===== src/rtl/fetch_unit.sv =====
// fetch_unit: single-outstanding instruction fetcher feeding decode through a 2-entry {instr, PC} buffer.
// Ports: Clk, Reset (async, active-high); Halt, Redirect, RedirectPC from the pipeline;
// MemReady, MemExecute, MemAddr (command side) and MemDataIn, MemDataReady (return side) of memory;
// InstrValid, InstrReady, Instr, InstrPC (decode handshake); Halted (stopped, nothing in flight).
module fetch_unit #(
  parameter logic [31:0] RESET_VECTOR = 32'h0000_0000
) (
  input  logic        Clk,
  input  logic        Reset,
  input  logic        Halt,
  input  logic        Redirect,
  input  logic [31:0] RedirectPC,
  input  logic        MemReady,
  output logic        MemExecute,
  output logic [31:0] MemAddr,
  input  logic [31:0] MemDataIn,
  input  logic        MemDataReady,
  output logic        InstrValid,
  input  logic        InstrReady,
  output logic [31:0] Instr,
  output logic [31:0] InstrPC,
  output logic        Halted
);
  typedef enum logic [1:0] {IDLE, WAIT, HALTED} state_t;
  state_t state;
  logic [31:0] fetchPC, reqPC, instr0, instr1, pc0, pc1;
  logic [1:0] count, countAfterPop;
  logic discard, pop, push, issue;
  assign pop = InstrValid && InstrReady;
  assign countAfterPop = count - {1'b0, pop};
  // Reset gating keeps the command strobe quiet while the FSM is held in IDLE.
  assign issue = !Reset && state == IDLE && !Halt && !Redirect && MemReady && countAfterPop < 2'd2;
  // A word arriving alongside a redirect belongs to the old stream and is dropped.
  assign push = state == WAIT && MemDataReady && !discard && !Redirect;
  assign MemExecute = issue;
  assign MemAddr = issue ? fetchPC : 32'h0;
  assign InstrValid = count != 2'd0;
  assign Instr = instr0;
  assign InstrPC = pc0;
  assign Halted = state == HALTED;
  always_ff @(posedge Clk or posedge Reset)
    if (Reset) begin
      state <= IDLE;
      fetchPC <= RESET_VECTOR;
      reqPC <= '0;
      discard <= 1'b0;
      count <= '0;
      instr0 <= '0;
      instr1 <= '0;
      pc0 <= '0;
      pc1 <= '0;
    end else begin
      count <= Redirect ? 2'd0 : countAfterPop + {1'b0, push};
      fetchPC <= Redirect ? (RedirectPC & 32'hFFFF_FFFC) : issue ? fetchPC + 32'd4 : fetchPC;
      reqPC <= issue ? fetchPC : reqPC;
      // Head shifts on pop; a push lands in the slot left free after that pop.
      if (pop) begin
        instr0 <= instr1;
        pc0 <= pc1;
      end
      if (push && !countAfterPop[0]) begin
        instr0 <= MemDataIn;
        pc0 <= reqPC;
      end
      if (push && countAfterPop[0]) begin
        instr1 <= MemDataIn;
        pc1 <= reqPC;
      end
      case (state)
        IDLE: state <= Halt ? HALTED : issue ? WAIT : IDLE;
        WAIT: begin
          state <= MemDataReady ? (Halt ? HALTED : IDLE) : WAIT;
          // Redirect while a read is pending marks that read's word as stale.
          discard <= MemDataReady ? 1'b0 : (discard || Redirect);
        end
        HALTED: state <= Halt ? HALTED : IDLE;
        default: state <= IDLE;
      endcase
    end
endmodule


===== config.mk =====
export PLATFORM = asap7
export DESIGN_NAME = fetch_unit
export DESIGN_NICKNAME = d
export VERILOG_FILES = /design/src/rtl/fetch_unit.sv
export SDC_FILE = /design/constraint.sdc
export NUM_CORES = 1
export LEC_CHECK = 0
export BUFFER_PORTS_ARGS = -buffer_cell BUFx2_ASAP7_75t_R
export CAP_MARGIN = 20
export CELL_PAD_IN_SITES_DETAIL_PLACEMENT = 1
export CELL_PAD_IN_SITES_GLOBAL_PLACEMENT = 2
export CORE_ASPECT_RATIO = 1.5
export CORE_MARGIN = 1
export CORE_UTILIZATION = 38
export CORNER = TC
export CTS_CLUSTER_SIZE = 24
export DETAILED_ROUTE_END_ITERATION = 8
export PLACE_DENSITY_LB_ADDON = 0.1
export SYNTH_ARGS = -nofsm -noshare
export SYNTH_HDL_FRONTEND = slang
export SYNTH_SLANG_ARGS = --single-unit

===== constraint.sdc =====
# times in ps, capacitances in fF
create_clock -name Clk -period 742 [get_ports Clk]
set_input_delay 37.1 -clock Clk [delete_from_list [all_inputs] [get_ports Clk]]
set_output_delay 37.1 -clock Clk [all_outputs]
set_load 5 [all_outputs]

===== asap7_excerpts/config.mk =====
# Excerpt of asap7/config.mk
# A value set with ?= is a default, which the design's own settings replace.
export DONT_USE_CELLS          = *x1p*_ASAP7* *xp*_ASAP7*
export DONT_USE_CELLS          += SDF* ICG*
export PLACE_DENSITY ?= 0.60
export MIN_ROUTING_LAYER       ?= M2
export MIN_CLK_ROUTING_LAYER   ?= M4
export MAX_ROUTING_LAYER       ?= M7

===== asap7_excerpts/tech.lef =====
# Excerpt of asap7/lef/asap7_tech_1x_201209.lef
LAYER M2
  TYPE ROUTING ;
  DIRECTION HORIZONTAL ;
  WIDTH 0.018 ;
  PITCH 0.045 0.036 ;
END M2
LAYER M3
  TYPE ROUTING ;
  DIRECTION VERTICAL ;
  PITCH 0.036 ;
  WIDTH 0.018 ;
END M3
LAYER M4
  TYPE ROUTING ;
  DIRECTION HORIZONTAL ;
  PITCH 0.048 ;
  WIDTH 0.024 ;
END M4
LAYER M5
  TYPE ROUTING ;
  DIRECTION VERTICAL ;
  PITCH 0.048 ;
  WIDTH 0.024 ;
END M5
LAYER M6
  TYPE ROUTING ;
  DIRECTION HORIZONTAL ;
  PITCH 0.064 ;
  WIDTH 0.032 ;
END M6
LAYER M7
  TYPE ROUTING ;
  DIRECTION VERTICAL ;
  PITCH 0.064 ;
  WIDTH 0.032 ;
  TYPE ROUTING ;
  DIRECTION VERTICAL ;
END M7
# Excerpt of asap7/lef/asap7sc7p5t_28_R_1x_220121a.lef
SITE asap7sc7p5t
  CLASS CORE ;
  SIZE 0.054 BY 0.270 ;
END asap7sc7p5t

===== asap7_excerpts/setRC.tcl =====
# Excerpt of asap7/setRC.tcl
# Resistance in kohm and capacitance in fF, per um of wire. Final timing uses extracted values instead.
set_layer_rc -layer M2 -resistance 4.62311E-02 -capacitance 1.84542E-01
set_layer_rc -layer M3 -resistance 3.63251E-02 -capacitance 1.53955E-01
set_layer_rc -layer M4 -resistance 2.03083E-02 -capacitance 1.89434E-01
set_layer_rc -layer M5 -resistance 1.93005E-02 -capacitance 1.71593E-01
set_layer_rc -layer M6 -resistance 1.18619E-02 -capacitance 1.76146E-01
set_layer_rc -layer M7 -resistance 1.25311E-02 -capacitance 1.47030E-01
set_wire_rc -signal -resistance 3.23151E-02 -capacitance 1.73323E-01
set_wire_rc -clock -resistance 5.13971E-02 -capacitance 1.44549E-01

===== asap7_excerpts/cells.lib =====
/* Excerpt of the cell library that the flow read, with its values unchanged. It holds, for a
   selection of cell families, the type with the most instances after synthesis of the first run.
   Some cells of the worst setup path after layout of the first run are included. Some of that
   path's arcs have their delay table, in full. The other tables are samples, cut to their first
   index points. All files have the units and conditions of the first. Other cells, attributes and
   tables are omitted. */
/* asap7/lib/NLDM/asap7sc7p5t_AO_RVT_TT_nldm_211120.lib.gz */
library (asap7sc7p5t_AO_RVT_TT_nldm_211120) {
  delay_model : table_lookup;
  capacitive_load_unit (1,ff);
  leakage_power_unit : "1pW";
  time_unit : "1ps";
  voltage_unit : "1V";
  nom_temperature : 25;
  nom_voltage : 0.7;
  operating_conditions (PVT_0P7V_25C) {
    process : 1;
    temperature : 25;
    voltage : 0.7;
  }
  power_lut_template (power_template_7x7_x1) {
    variable_1 : input_transition_time;
    variable_2 : total_output_net_capacitance;
  }
  cell (AO21x1_ASAP7_75t_R) {
    area : 0.08748;
    leakage_power () {
      value : 121.333;
    }
    pin (Y) {
      direction : output;
      function : "(A1 * A2) + (B)";
      internal_power () {
        related_pin : "B";
        when : "(!A1 * !A2)";
        rise_power (power_template_7x7_x1) {
          index_1 ("5, 10, 20");
          index_2 ("0.72, 1.44, 2.88");
          values ( \
            "0.101072, 0.105126, 0.108445", \
            "0.096912, 0.100737, 0.104178", \
            "0.092836, 0.0960597, 0.100402" \
          );
        }
      }
    }
    pin (A1) {
      direction : input;
      capacitance : 0.556025;
    }
    pin (A2) {
      direction : input;
      capacitance : 0.57002;
    }
    pin (B) {
      direction : input;
      capacitance : 0.570737;
    }
  }
}
/* asap7/lib/NLDM/asap7sc7p5t_INVBUF_RVT_TT_nldm_220122.lib.gz */
library (asap7sc7p5t_INVBUF_RVT_TT_nldm_211120) {
  lu_table_template (delay_template_7x7_x1) {
    variable_1 : input_net_transition;
    variable_2 : total_output_net_capacitance;
  }
  cell (BUFx2_ASAP7_75t_R) {
    area : 0.0729;
    pin (Y) {
      direction : output;
      function : "A";
      timing () {
        related_pin : "A";
        timing_sense : positive_unate;
        timing_type : combinational;
        cell_rise (delay_template_7x7_x1) {
          index_1 ("5, 10, 20, 40, 80, 160, 320");
          index_2 ("1.44, 2.88, 5.76, 11.52, 23.04, 46.08, 92.16");
          values ( \
            "17.1391, 20.4947, 26.5415, 38.1179, 60.9729, 106.576, 197.685", \
            "18.9382, 22.2233, 28.3809, 39.8884, 62.7182, 108.327, 199.436", \
            "22.2077, 25.515, 31.5351, 43.0399, 65.9169, 111.526, 202.637", \
            "27.6291, 31.04, 37.1229, 48.6769, 71.4952, 117.088, 208.215", \
            "34.9755, 38.488, 44.615, 56.2311, 79.1033, 124.755, 215.846", \
            "44.65, 48.4698, 54.6971, 66.3408, 89.2373, 135.164, 226.117", \
            "56.8816, 61.3067, 67.9985, 79.7046, 102.412, 148.057, 239.265" \
          );
        }
      }
    }
    pin (A) {
      direction : input;
      capacitance : 0.534279;
    }
  }
  cell (INVx1_ASAP7_75t_R) {
    area : 0.04374;
    leakage_power () {
      value : 51.1588;
    }
    pin (Y) {
      direction : output;
      function : "!A";
    }
    pin (A) {
      direction : input;
      capacitance : 0.619928;
    }
  }
}
/* asap7/lib/NLDM/asap7sc7p5t_OA_RVT_TT_nldm_211120.lib.gz */
library (asap7sc7p5t_OA_RVT_TT_nldm_211120) {
  cell (OA21x2_ASAP7_75t_R) {
    area : 0.10206;
    leakage_power () {
      value : 177.822;
    }
    pin (Y) {
      direction : output;
      function : "(A1 * B) + (A2 * B)";
    }
    pin (A1) {
      direction : input;
      capacitance : 0.554684;
    }
    pin (A2) {
      direction : input;
      capacitance : 0.584891;
    }
    pin (B) {
      direction : input;
      capacitance : 0.572654;
    }
  }
}
/* asap7/lib/NLDM/asap7sc7p5t_SEQ_RVT_TT_nldm_220123.lib */
library (asap7sc7p5t_SEQ_RVT_TT_nldm_220123) {
  power_lut_template (passive_power_template_7x1) {
    variable_1 : input_transition_time;
  }
  cell (DFFASRHQNx1_ASAP7_75t_R) {
    area : 0.37908;
    leakage_power () {
      value : 288.555;
    }
    pin (QN) {
      direction : output;
      function : "IQN";
    }
    pin (CLK) {
      direction : input;
      capacitance : 0.462899;
      internal_power () {
        when : "(!D * !RESETN * !SETN * !QN)";
        rise_power (passive_power_template_7x1) {
          index_1 ("5, 10, 20");
          values ( \
            "0.267014, 0.264108, 0.259228" \
          );
        }
      }
    }
    pin (D) {
      direction : input;
      capacitance : 0.561679;
    }
    pin (RESETN) {
      direction : input;
      capacitance : 0.73979;
    }
    pin (SETN) {
      direction : input;
      capacitance : 1.07945;
    }
    ff (IQN,IQNN) {
      clear : "!SETN";
      clocked_on : "CLK";
      next_state : "!D";
      preset : "!RESETN";
    }
  }
}
/* asap7/lib/NLDM/asap7sc7p5t_SIMPLE_RVT_TT_nldm_211120.lib.gz */
library (asap7sc7p5t_SIMPLE_RVT_TT_nldm_211120) {
  lu_table_template (delay_template_7x7_x1) {
    variable_1 : input_net_transition;
    variable_2 : total_output_net_capacitance;
  }
  cell (AND2x2_ASAP7_75t_R) {
    area : 0.08748;
    pin (Y) {
      direction : output;
      function : "(A * B)";
      timing () {
        related_pin : "B";
        timing_sense : positive_unate;
        timing_type : combinational;
        cell_rise (delay_template_7x7_x1) {
          index_1 ("5, 10, 20, 40, 80, 160, 320");
          index_2 ("1.44, 2.88, 5.76, 11.52, 23.04, 46.08, 92.16");
          values ( \
            "19.3874, 22.9997, 29.2926, 41.028, 63.9819, 109.645, 200.823", \
            "21.042, 24.6474, 30.9179, 42.684, 65.5665, 111.298, 202.421", \
            "24.0901, 27.6689, 33.958, 45.7099, 68.6626, 114.338, 205.529", \
            "29.1856, 32.8519, 39.2134, 50.9233, 73.883, 119.549, 210.757", \
            "35.9253, 39.6315, 46.0417, 57.8838, 80.9535, 126.654, 217.862", \
            "44.7857, 48.6958, 55.1477, 66.9493, 90.0904, 136.087, 227.247", \
            "55.5272, 59.9823, 66.7524, 78.5316, 101.355, 147.208, 238.648" \
          );
        }
      }
    }
    pin (A) {
      direction : input;
      capacitance : 0.483326;
    }
    pin (B) {
      direction : input;
      capacitance : 0.526322;
    }
  }
  cell (OR4x1_ASAP7_75t_R) {
    area : 0.10206;
    pin (Y) {
      direction : output;
      function : "(A) + (B) + (C) + (D)";
      timing () {
        related_pin : "C";
        timing_sense : positive_unate;
        timing_type : combinational;
        cell_fall (delay_template_7x7_x1) {
          index_1 ("5, 10, 20, 40, 80, 160, 320");
          index_2 ("0.72, 1.44, 2.88, 5.76, 11.52, 23.04, 46.08");
          values ( \
            "35.9731, 40.037, 46.6531, 57.6871, 77.3839, 115.103, 189.812", \
            "37.0221, 41.0928, 47.6996, 58.7343, 78.4318, 116.153, 190.878", \
            "39.0437, 43.1296, 49.7185, 60.7637, 80.4681, 118.192, 192.902", \
            "42.902, 46.9748, 53.553, 64.5761, 84.3151, 121.999, 196.723", \
            "48.9047, 53.1594, 59.9944, 71.2785, 91.1183, 128.847, 203.599", \
            "57.799, 62.252, 69.3914, 80.9664, 101.113, 139.253, 214.079", \
            "72.4638, 77.395, 85.0351, 97.0847, 117.632, 155.857, 231.049" \
          );
        }
      }
    }
    pin (A) {
      direction : input;
      capacitance : 0.596175;
    }
    pin (B) {
      direction : input;
      capacitance : 0.551855;
    }
    pin (C) {
      direction : input;
      capacitance : 0.547777;
    }
    pin (D) {
      direction : input;
      capacitance : 0.567232;
    }
  }
}

# Word level (Yosys, flattened, before mapping)
# Cells that the tools add are included.
dict set report classes {
  add_sub_neg 3
  n_lt_le_gt_ge 1
  eq_ne 2
  muxes 14
  reduce_logical 21
}
# operator n
set op_table {}
lappend op_table {{$mux W32} 7}
lappend op_table {{$add A32 B3 Y32 const B} 1}
lappend op_table {{$logic_and A1 B1 Y1} 11}
lappend op_table {{$mux W2} 4}
lappend op_table {{$pmux W2 S3} 1}
lappend op_table {{$reduce_bool A2 Y1} 3}
lappend op_table {{$logic_not A1 Y1} 5}
lappend op_table {{$add A2 B1 Y2} 1}
lappend op_table {{$eq A2 B1 Y1 const B} 1}
lappend op_table {{$eq A2 B2 Y1 const B} 1}
lappend op_table {{$logic_not A2 Y1} 1}
lappend op_table {{$lt A2 B2 Y1 const B} 1}
lappend op_table {{$mux W1} 2}
lappend op_table {{$sub A2 B1 Y2} 1}
lappend op_table {{$logic_or A1 B1 Y1} 1}
dict set report word_totals {
  regBits 197
  input_bits 71
  out_inout_bits 99
}

# Longest topological paths before layout
# Gate-level depths: netlist of the first run.
dict set report depth {
  word_depth 9
  ltp_mapped 9
  mapped_depth_nobuf 7
}

# Worst setup path before layout of the first run
# No wires, ideal clock.
dict set report synth_timing {
  kind {register to output}
  from {register state[0]}
  to {output port MemAddr[11]}
  t_arrival_ps 317.0
  required_time_ps 704.9
  path_slack_ps 387.9
  stages_incl_launch_ff 10
  n_path_buf 4
  cell_sequence {DFFASRHQNx1 > INVx1 > OR4x1 > OR4x1 > BUFx3 > INVx2 > BUFx2 > BUFx3 > BUFx2 > AND2x2}
}
dict set report synth_via {
  elab_chain_cells 7
}
# element line
set synth_lines {}
lappend synth_lines {{start, declared} 25} ;# state_t state;
lappend synth_lines {{start signal, assigned} 70} ;# IDLE: state <= Halt ? HALTED : issue ? WAIT : IDLE;
lappend synth_lines {{start signal, assigned} 72} ;# state <= MemDataReady ? (Halt ? HALTED : IDLE) : WAIT;
lappend synth_lines {{start signal, assigned} 76} ;# HALTED: state <= Halt ? HALTED : IDLE;
lappend synth_lines {{$logic_not A2 Y1} 32} ;# assign issue = !Reset && state == IDLE && !Halt && !Redirect && MemReady && countAfterPop < 2'd2;
lappend synth_lines {{$logic_and A1 B1 Y1 (5 in a row)} 32}
lappend synth_lines {{via MemExecute} 14} ;# output logic MemExecute,
lappend synth_lines {{$mux W32} 36} ;# assign MemAddr = issue ? fetchPC : 32'h0;
lappend synth_lines {{end, declared} 15} ;# output logic [31:0] MemAddr,
# The timed path passes the listed nets, and every way through them passes these cells.

# Final worst setup path of the first run
dict set report layout_timing {
  from {register state[0]}
  to {output port MemAddr[6]}
}
dict set report layout_via {
  elab_chain_cells 7
}
# element line
set layout_lines {}
lappend layout_lines {{$logic_not A2 Y1} 32}
lappend layout_lines {{$logic_and A1 B1 Y1 (5 in a row)} 32}
lappend layout_lines {{$mux W32} 36}
# No other way between the ends.

# Cells and area after synthesis of the first run, for the excerpt's cell types
# cell_type n total_area_um2
set synth_cells_by_type {}
lappend synth_cells_by_type {INVx1 197 8.617}
lappend synth_cells_by_type {DFFASRHQNx1 189 71.646}
lappend synth_cells_by_type {AO21x1 161 14.084}
lappend synth_cells_by_type {OA21x2 90 9.185}
lappend synth_cells_by_type {BUFx2 65 4.738}
lappend synth_cells_by_type {AND2x2 45 3.937}
lappend synth_cells_by_type {OR4x1 6 0.612}
lappend synth_cells_by_type {{types not in the excerpt (27)} 257 26.725}
lappend synth_cells_by_type {{all cells} 1010 139.545}

# Cell delays on the worst setup path of the routed design of the first run
# Loads are pin plus wire capacitance. Wire resistance can move a delay away from a plain table lookup.
dict set report layout_path_start {
  kind {register to output}
  launch_clock_arrival_ps 81.0
}
# cell_type arc edge_in_out wire_delay_in_ps input_transition_ps fanout load_cap_fF cell_delay_ps
set layout_path_arcs {}
lappend layout_path_arcs {DFFASRHQNx1 {CLK to QN} {rise to rise} 0.0 15.8 4 2.75 67.8}
lappend layout_path_arcs {INVx1 {A to Y} {rise to fall} 0.3 38.5 2 1.52 17.8}
lappend layout_path_arcs {OR4x1 {A to Y} {fall to fall} 0.1 19.7 1 0.71 34.7}
lappend layout_path_arcs {OR4x1 {C to Y} {fall to fall} 0.1 13.7 2 2.50 46.6}
lappend layout_path_arcs {INVx3 {A to Y} {fall to rise} 0.2 28.8 36 27.34 42.7}
lappend layout_path_arcs {BUFx10 {A to Y} {rise to rise} 1.2 93.3 62 47.76 47.9}
lappend layout_path_arcs {AND2x2 {B to Y} {rise to rise} 29.0 104.6 2 1.72 39.3}
lappend layout_path_arcs {BUFx2 {A to Y} {rise to rise} 0.2 15.6 1 5.33 28.9}
dict set report layout_path_end {
  t_arrival_ps 438.4
  required_time_ps 704.9
  path_slack_ps 266.5
}

==> summary.txt, run 1 <==
Setup path
  • WP data arrival: 438 ps
  • Setup crit end kind: primary output
  • Worst Path Required: roughly 700 ps
  • Critical path launch point type: flip-flop
  • Worst Path Buf+Inv: 4
  • CP max-delay cell: DFFASRHQNx1
  • Kind of cell adding the most delay to the critical path: buffers and inverters
  • Crit Path Category: flip-flop to primary output
  • CP cell instances: INVx1, OR4x1, OR4x1, INVx3, BUFx10, AND2x2, BUFx2
  • CP dominant cell by count: OR4x1
  • Worst path max stage delay: roughly 68 ps
  • Crit Path Max Fanout: 62

Clock tree
  • Clock transition at path regs: approximately 16 ps
  • Clock Root Buffer: BUFx8
  • H-Tree Depth: 4
  • Clock buffer depth: 2
  • Worst-skew pair later-pin latency: 81 ps
  • # resized after CTS: 0
  • CTS Buf Count: 17
  • Clk sinks: 189
  • CTS tree: built

Timing
  • Final WS setup: approximately 270 ps
  • Fmax: 2.10 GHz
  • Min cycle time layout: 475 ps
  • RSZ-0062 raised after global routing: no
  • Final period utilization: roughly 64%
  • Fin. Hold Viols: 0
  • Total negative slack: 0 ps
  • Least-Margin Pin Slew: roughly 240 ps
  • Clk_skew: ~7.1 ps
  • Fin. max-slew vios: 0
  • Max_slew headroom: 25.5%
  • Final setup violating endpoints: 0

Power
  • P_leak: 130 nW
  • Power per cell area: between 4000 and 5000 nW/um^2
  • Worst-case vdd ir drop: between 1.5 and 2 mV

Layout
  • N_diodes: 0
  • Layout Cell Area excl Fill: around 180 sq um
  • Total Nets Final: 1502
  • Final non-filler cell total: ~1600
  • P&R area growth vs syn: 26.2%
  • Post-layout util: about 50%
  • Layout cell share with drive strength beyond 1: between 30% and 40%

Placement
  • Placed insts: about 1500
  • DP Worst Slack: about 260 ps
  • GP Congestion: approximately 0.52
  • I/O Buffers: roughly 160
  • Detailed Place HPWL: approximately 2100 um
  • Cell area after placement: 161 sq um

Routing
  • Via count: just over 10000
  • Post-route ant nets: 0
  • Post-DR wirelength/cell: 2.05 um
  • DRC viols: 0
  • Post-DR vias/cell: about 6.4
  • Total Wirelength: around 3300 um
  • DR iter-0 viols: around 250
  • Drt pass-1 iters: 4

Synth
  • Cells after Synth: 1010
  • Post-synth top area share: 51.3%
  • Synth area leader: DFFASRHQNx1
  • #FFs+latches synth: roughly 190
  • Syn Area/Cell: about 0.14 sq um
  • Synth Flop Type: DFFASRHQNx1
  • Count of different cell masters after synthesis: 34
  • Synth Warn #: 1
  • Top-count cell post-synth: INVx1
  • Async SR Flop Fraction: between 90% and 100%
  • Post-Syn Area: 140 sq um
  • Top cells by count, synth: INVx1 (197), DFFASRHQNx1 (189), AO21x1 (161), OA21x2 (90), NAND2x1 (89)
  • Sequential area share after synthesis: between 50% and 60%
  • Synth area leaders: DFFASRHQNx1 (51%), AO21x1 (10%), OA21x2 (6.6%)

Global route
  • Total gr overflow: 0
  • Vias in the first global route: a little over 10000
  • Largest net degree at the start of global routing: 96
  • Total GRT Usage: under 10%
  • First-pass GRT wire length: ~5300 um

Outcome
  • Status: complete, no violations

Floorplan
  • Die Area: between 400 and 500 sq um
  • I/O Pins: 170
  • Initial core utilization: approximately two fifths
  • Die X: ~18 um
  • Core ar.: around 360 sq um
  • Chip Height: roughly 25 um
  • Row cnt: between 80 and 90

Min path
  • Hold Path Class: input pin to asynchronous set/reset pin

Flow run
  • Max Cap Viol: 0
-- cells in the final DEF (no fill, tap or decap), types with 14 or more instances in the layout --
cell type,synthesis,final
BUFx2,65,270
INVx1,197,196
NAND2x1,89,89
OA21x2,90,90
OA211x2,62,62
AO32x1,14,14
TIEHIx1,1,189
DFFASRHQNx1,189,189
NOR2x1,14,14
OR3x1,19,19
BUFx16f,0,16
AND2x2,45,45
AO21x1,161,161
-- registers in the layout (all words and copies together) (netlist names) --
| signal | cells |
|---|---|
| InstrPC | 30 |
| instr1 | 32 |
| fetchPC | 30 |
| reqPC | 30 |
| Instr | 32 |
| state | 2 |
| discard | 1 |
| count | 2 |
| pc1 | 30 |
-- metrics by stage --
stage / hold slack [ps] / total power [mW]
floorplan: 33.7 / 0.437
global placement: 56.5 / 0.468
detailed placement: 57.2 / 0.469
CTS: 0.281 / 0.801
global route: 0.0499 / 0.820
finish: 3.16 / 0.793
-- power by group --
part           total [mW]  internal [mW]  switching [mW]
clock network       0.321          0.197           0.123
registers           0.310          0.294          0.0164
logic               0.162         0.0739          0.0882
-- area by class of cell --
class | count | area (sq um)
clock buffer | 26 | 6.90
multi-input combinational | 552 | 54.0
clock inverter | 6 | 0.525
sequential | 189 | 71.6
fill | 2498 | 186
timing repair buffer | 280 | 20.8
tie | 193 | 8.44
inverter | 198 | 8.73
tap | 172 | 5.02
-- routing by layer --
| layer | wire length (um) | GRT usage [%] | up-vias | part of all wire (%) |
|---|---|---|---|---|
| M3 | 1650 | 18.6 | 384 | 50 |
| M4 | 229 | 2.73 | 63 | 6.9 |
| M2 | 1360 | 21.1 | 5924 | 41 |
| M7 | 0 | 0 | - | 0 |
| M1 | - | - | 3959 | - |
| M5 | 68 | 2.15 | 0 | 2.1 |
| M6 | 0 | 0 | 0 | 0 |
-- what timing repair did --
item / in CTS / in global routing
hold buffers: 105 / 1
hold endpoints to repair: 97 / 1
setup buffers: 0 / 0
-- cells by family after synthesis --
| kind of cell | after synthesis | synth area share (%) |
|---|---|---|
| AND/OR/NAND/NOR | 193 | 12.3 |
| other | 2 | 0.0627 |
| AO/OA/AOI/OAI | 357 | 26.1 |
| XOR/XNOR | 2 | 0.230 |
| buffers and inverters | 267 | 9.90 |
| flip-flops | 189 | 51.3 |
-- final timing paths --
path                            slack (ps)  cells after the start     endpoint           start
worst max register to register         325                      8   fetchPC[5]        state[0]
worst max-delay path                   267                      7   MemAddr[6]        state[0]
worst min-delay path                     3                      2  fetchPC[19]           Reset
worst min register to register          57                      1    reqPC[21]       reqPC[21]
max in group asynchronous              559                      3    instr1[6]           Reset
min in group Clk                         4                      3  fetchPC[19]  RedirectPC[19]
Power figures use the tool's default switching activity.
==> run 2, diff against run 1 <==
==> constraint.sdc (replaced) <==
# times in ps, capacitances in fF
create_clock -name Clk -period 500 [get_ports Clk]
set_input_delay 25 -clock Clk [delete_from_list [all_inputs] [get_ports Clk]]
set_output_delay 25 -clock Clk [all_outputs]
set_load 5 [all_outputs]
==> summary.txt, run 2 (synthesis gave the netlist of run 1 again) <==
Setup path
  • Worst path max stage delay: 66 ps (was 68 ps)
  • Critical Path Start: state[0] (unchanged)
  • Worst reg2reg path depth: 6 (was 8)
  • CP dominant cell by count: OR4x1 (unchanged)
  • CP cell instances: INVx1, OR4x1, OR4x1, INVx3, BUFx10, AND2x2, BUFx2 (unchanged)
  • Worst Path Required: 475 ps (was 705 ps)
  • R2r setup slk: 135 ps (was 325 ps)
  • RR Startpoint: fetchPC[9] (was state[0])
  • Setup crit end kind: primary output (unchanged)
  • Crit Path Max Fanout: 67 (was 62)
  • CP max-delay cell: DFFASRHQNx1 (unchanged)
  • WP data arrival: 406 ps (was 438 ps)
  • Critical path launch point type: flip-flop (unchanged)
  • FF-to-FF End: fetchPC[31] (was fetchPC[5])
  • Crit Path Category: flip-flop to primary output (unchanged)
  • Setup crit end: MemAddr[14] (was MemAddr[6])

Layout
  • Layout cell share with drive strength beyond 1: 39.2% (was 36.6%)
  • Post-layout util: 49.8% (was 48.6%)
  • Commonest non-fill, non-tap cell in the layout: BUFx2 (unchanged)
  • Most frequent cells in the layout: BUFx2 (329), INVx1 (196), DFFASRHQNx1 (189), TIEHIx1 (189), AO21x1 (161) (was BUFx2 (270), INVx1 (196), DFFASRHQNx1 (189), TIEHIx1 (189), AO21x1 (161))
  • Total Nets Final: 1564 (was 1502)
  • N_diodes: 0 (unchanged)
  • Final non-filler cell total: 1678 (was 1616)
  • P&R area growth vs syn: 29.3% (was 26.2%)
  • Filler Cell Count: 2600 (was 2498)

Routing
  • DR iter-0 viols: 223 (was 249)
  • Total Wirelength: 3330 um (was 3310 um)
  • Drt pass-1 iters: 4 (unchanged)
  • DRC viols: 0 (unchanged)
  • Post-DR vias/cell: 6.31 (was 6.39)
  • Post-DR wirelength/cell: 1.98 um (was 2.05 um)
  • Post-route ant nets: 0 (unchanged)
  • Via count: 10600 (was 10300)

Global route
  • Total gr overflow: 0 (unchanged)
  • Vias in the first global route: 10300 (was 10200)
  • First-pass GRT wire length: 5290 um (was 5270 um)
  • Largest net degree at the start of global routing: 123 (was 96)
  • Total GRT Usage: 9.14% (was 9.10%)

Timing
  • Least-Margin Pin Slew: 233 ps (was 238 ps)
  • Min cycle time layout: between 400 and 500 ps
  • RSZ-0062 raised after global routing: no (unchanged)
  • Total negative slack: 0 ps (unchanged)
  • Clk_skew: 6.45 ps (was 7.10 ps)
  • Fin. Hold Viols: 1 (was 0)
  • Final period utilization: a little under nine tenths
  • Hold WS: -0.0220 ps (was 3.16 ps)
  • Max_slew headroom: 27.2% (was 25.5%)
  • Fmax: between 2 and 2.5 GHz
  • Final setup violating endpoints: 0 (unchanged)
  • Fin. max-slew vios: 0 (unchanged)

Power
  • Power per cell area: 6530 nW/um^2 (was 4510 nW/um^2)
  • Worst-case vdd ir drop: 3.09 mV (was 1.91 mV)
  • P_leak: 134 nW (was 130 nW)

Floorplan
  • Row cnt: 86 (unchanged)
  • Die X: 17.6 um (unchanged)
  • Die Area: 449 sq um (unchanged)
  • Initial core utilization: 38.5% (unchanged)
  • I/O Pins: 170 (unchanged)
  • Chip Height: 25.5 um (unchanged)
  • Core ar.: 362 sq um (unchanged)

Outcome
  • Status: complete, but fails checks (was complete, no violations)
  • Failing checks: hold timing

Clock tree
  • # resized after CTS: 0 (unchanged)
  • CTS Buf Count: 17 (unchanged)
  • CTS tree: built (unchanged)
  • Clock transition at path regs: 15 ps (was 16 ps)
  • Clock buffer depth: 2 (unchanged)
  • Worst-skew pair later-pin latency: 81 ps (about the same)
  • Clk sinks: 189 (unchanged)
  • Clock Root Buffer: BUFx8 (unchanged)
  • H-Tree Depth: 4 (unchanged)

Placement
  • Detailed Place HPWL: 2100 um (was 2080 um)
  • I/O Buffers: 163 (unchanged)
  • GP Congestion: 0.525 (was 0.521)
  • Placed insts: 1484 (was 1478)

Min path
  • Hold Path Class: input pin to asynchronous set/reset pin (unchanged)

Flow run
  • Max Cap Viol: 0 (unchanged)
==> run 2: per-layer routing <==
layer  GRT usage (%)  vias up  routed length (um)
M7                 0        -                   0
M3              19.0      431                1680
M5              2.05        0                  63
M2              20.4     6008                1320
M1                 -     4083                   -
M4              3.16       62                 271
M6                 0        0                   0
==> run 2: layout make-up <==
| cell class | count | area [sq um] | share of cell area (%) |
|---|---|---|---|
| multi-input cells | 552 | 54.0 | 29.9 |
| flip-flops and latches | 189 | 71.6 | 39.7 |
| repair buffers | 342 | 25.4 | 14.1 |
| well taps | 172 | 5.02 | 2.78 |
| tie cells | 193 | 8.44 | 4.68 |
| clock inverters | 6 | 0.554 | 0.307 |
| clock buffers | 26 | 6.62 | 3.67 |
| inverters | 198 | 8.75 | 4.85 |
==> run 2: report_power, final <==
part / internal, mW / switching (mW) / total, mW
combinational: 0.119 / 0.134 / 0.253
sequential: 0.436 / 0.0244 / 0.460
clock: 0.281 / 0.183 / 0.464
==> run 2: what timing repair did <==
item | 4_1_cts | 5_1_grt
hold buffers | 153 | 9
hold endpoints to repair | 99 | 9
setup buffers | 0 | 0
==> run 2: worst min path at each step <==
stage                              from     endpoint  slack (ps)  cells after the start
after global placement     MemDataReady      discard          44                      2
after floorplan            MemDataReady      discard          22                      1
after CTS                 MemDataIn[14]    Instr[14]        0.01                      4
after detailed placement   MemDataReady      discard          44                      2
final                             Reset  fetchPC[17]       -0.02                      2
after global routing      MemDataIn[11]    Instr[11]         0.1                      4
==> run 2: critical path, delay by kind of cell, from the launching register on <==
kind                   cells  cell delay [ps]
AND/OR/NAND/NOR            3              116
flip-flops                 1               66
buffers and inverters      4              119
==> run 2: per-stage QoR <==
step | instance area, sq um | hold WS (ps) | total power [mW] | worst slack, ps
global placement | 161 | 43.9 | 0.695 | 141
floorplan | 148 | 21.6 | 0.646 | 158
global route | 180 | 0.145 | 1.22 | 53.0
finish | 180 | -0.0220 | 1.18 | 68.7
detailed placement | 161 | 44.5 | 0.697 | 140
CTS | 180 | 0.0103 | 1.19 | 70.2
==> run 3, diff against run 2 <==
==> config.mk (replaced) <==
export PLATFORM = asap7
export DESIGN_NAME = fetch_unit
export DESIGN_NICKNAME = d
export VERILOG_FILES = /design/src/rtl/fetch_unit.sv
export SDC_FILE = /design/constraint.sdc
export NUM_CORES = 1
export LEC_CHECK = 0
export CELL_PAD_IN_SITES_DETAIL_PLACEMENT = 1
export CELL_PAD_IN_SITES_GLOBAL_PLACEMENT = 2
export CORE_ASPECT_RATIO = 1.5
export CORE_MARGIN = 1
export CORE_UTILIZATION = 42
export CORNER = TC
export CTS_CLUSTER_SIZE = 24
export DETAILED_ROUTE_END_ITERATION = 8
export DONT_BUFFER_PORTS = 1
export PLACE_DENSITY_LB_ADDON = 0.1
export SYNTH_ARGS = -nofsm -noshare
export SYNTH_HDL_FRONTEND = slang
export SYNTH_SLANG_ARGS = --single-unit
==> summary.txt, run 3 (synthesis gave the netlist of run 1 again) <==
Outcome
  • Status: complete, but fails checks (unchanged)
  • Failing checks: hold timing (unchanged)

Setup path
  • FF-to-FF End: fetchPC[7] (was fetchPC[31])
  • CP cell instances: INVx1, OR4x1, OR4x1, INVx3, BUFx6f, AND2x2, BUFx3 (was INVx1, OR4x1, OR4x1, INVx3, BUFx10, AND2x2, BUFx2)
  • Setup crit end: MemAddr[2] (was MemAddr[14])
  • Setup crit end kind: primary output (unchanged)
  • WP data arrival: 420 ps (was 406 ps)
  • Crit Path Max Fanout: 57 (was 67)
  • Worst reg2reg path depth: 10 (was 6)
  • Critical Path Start: state[0] (unchanged)
  • RR Startpoint: state[0] (was fetchPC[9])
  • CP dominant cell by count: OR4x1 (unchanged)
  • Worst Path Required: 475 ps (about the same)
  • Worst path max stage delay: 66 ps (about the same)
  • CP max-delay cell: DFFASRHQNx1 (unchanged)
  • R2r setup slk: 88 ps (was 135 ps)
  • Crit Path Category: flip-flop to primary output (unchanged)
  • Critical path launch point type: flip-flop (unchanged)

Routing
  • Post-DR vias/cell: 6.60 (was 6.31)
  • Total Wirelength: 3370 um (was 3330 um)
  • DR iter-0 viols: 282 (was 223)
  • DRC viols: 0 (unchanged)
  • Via count: 10400 (was 10600)
  • Post-DR wirelength/cell: 2.14 um (was 1.98 um)
  • Post-route ant nets: 0 (unchanged)
  • Drt pass-1 iters: 4 (unchanged)

Power
  • Power per cell area: 6760 nW/um^2 (was 6530 nW/um^2)
  • P_leak: 127 nW (was 134 nW)
  • Power Total: 1.18 mW (about the same)
  • Worst-case vdd ir drop: 2.83 mV (was 3.09 mV)

Clock tree
  • Clock Root Buffer: BUFx8 (unchanged)
  • # resized after CTS: 0 (unchanged)
  • Clock transition at path regs: 13 ps (was 15 ps)
  • Clk sinks: 189 (unchanged)
  • Worst-skew pair later-pin latency: 80 ps (was 81 ps)
  • Clock buffer depth: 2 (unchanged)
  • CTS tree: built (unchanged)
  • CTS Buf Count: 17 (unchanged)
  • H-Tree Depth: 4 (unchanged)

Floorplan
  • Initial core utilization: 42.4% (was 38.5%)
  • Die X: 16.9 um (was 17.6 um)
  • I/O Pins: 170 (unchanged)
  • Row cnt: 82 (was 86)
  • Die Area: 411 sq um (was 449 sq um)
  • Chip Height: 24.3 um (was 25.5 um)
  • Core ar.: 329 sq um (was 362 sq um)

Timing
  • RSZ-0062 raised after global routing: no (unchanged)
  • Least-Margin Pin Slew: 263 ps (was 233 ps)
  • Total negative slack: 0 ps (unchanged)
  • Fmax: 2.24 GHz (was 2.32 GHz)
  • Fin. max-slew vios: 0 (unchanged)
  • Clk_skew: 7.26 ps (was 6.45 ps)
  • Min cycle time layout: 445 ps (was 431 ps)
  • Final period utilization: 89.1% (was 86.3%)
  • Final setup violating endpoints: 0 (unchanged)
  • Hold WS: -2.87 ps (was -0.0220 ps)
  • Max_slew headroom: 17.9% (was 27.2%)
  • Fin. Hold Viols: 23 (was 1)

Layout
  • N_diodes: 0 (unchanged)
  • Total Nets Final: 1473 (was 1564)
  • Layout cell share with drive strength beyond 1: 35.3% (was 39.2%)
  • P&R area growth vs syn: 24.6% (was 29.3%)
  • Most frequent cells in the layout: BUFx2 (237), INVx1 (196), DFFASRHQNx1 (189), TIEHIx1 (189), AO21x1 (161) (was BUFx2 (329), INVx1 (196), DFFASRHQNx1 (189), TIEHIx1 (189), AO21x1 (161))
  • Filler Cell Count: 2337 (was 2600)
  • Post-layout util: 52.9% (was 49.8%)
  • Commonest non-fill, non-tap cell in the layout: BUFx2 (unchanged)

Global route
  • Total gr overflow: 0 (unchanged)
  • GR Layer Usage M4: 3.40% (was 3.16%)
  • Routing usage on M3: 21.5% (was 19.0%)
  • Most used routing layer: M2 (unchanged)
  • Vias in the first global route: 9983 (was 10300)
  • Largest net degree at the start of global routing: 127 (was 123)
  • First-pass GRT wire length: 5310 um (was 5290 um)
  • Total GRT Usage: 10.1% (was 9.14%)
  • M2 Track Usage GR: 22.2% (was 20.4%)

Min path
  • Hold Path Class: input pin to asynchronous set/reset pin (unchanged)

Placement
  • GP Congestion: 0.541 (was 0.525)
  • Detailed Place HPWL: 2000 um (was 2100 um)
  • I/O Buffers: 0 (was 163)

Flow run
  • Max Cap Viol: 0 (unchanged)
[run 3: cell count changes in the layout (fill, tap and decap cells not counted)]
cell	before	now
INVx4	0	1
BUFx2	329	237
BUFx3	14	11
INVx5	5	1
BUFx8	1	7
BUFx10	6	4
INVx3	3	2
BUFx6f	2	5
[run 3: metal layers]
| layer | routed length [um] | vias to the layer above |
|---|---|---|
| M7 | 0 | - |
| M6 | 0 | 0 |
| M5 | 65 | 0 |
| M4 | 279 | 76 |
| M3 | 1720 | 482 |
| M2 | 1310 | 5950 |
| M1 | - | 3900 |
[run 3: final cells by class]
type,count,area (sq um),area share [%]
clock inverters,2,0.160,0.0922
multi-input cells,552,54.0,31.0
flip-flops and latches,189,71.6,41.2
repair buffers,251,18.8,10.8
clock buffers,29,7.32,4.21
tie cells,193,8.44,4.85
well taps,164,4.78,2.75
inverters,198,8.75,5.03
[run 3: worst max-delay path, delay by kind of cell, from the launching register on]
kind                   cells  cell delay (ps)
buffers and inverters      4              130
DFF                        1               66
and+or+nand+nor            3              124
[run 3: where the power goes]
| part | leakage, nW | internal, mW | switching [mW] |
|---|---|---|---|
| logic | 80.4 | 0.107 | 0.130 |
| clock network | 11.4 | 0.304 | 0.175 |
| registers | 35.6 | 0.436 | 0.0241 |
[run 3: worst min path at each step]
stage                        from         end  slack [ps]
floorplan            MemDataReady     discard          22
global placement     MemDataReady     discard          23
detailed placement   MemDataReady     discard          24
CTS                  MemDataIn[7]   instr1[7]        0.06
global route        MemDataIn[11]  instr1[11]         0.3
finish                      Reset    state[1]          -3
[run 3: through the flow]
stage	cells	instance area (sq um)	setup WS [ps]
2_1_floorplan	1201	148	158
3_3_place_gp	1312	149	137
3_5_place_dp	1312	149	134
4_1_cts	1577	174	57.8
5_1_grt	1578	174	38.1
6_report	1578	174	54.5
[run 3: repair_timing]
item                                   in CTS  in global routing
hold buffers                              234                  1
endpoints found under the hold margin     223                  1
setup buffers                               0                  0
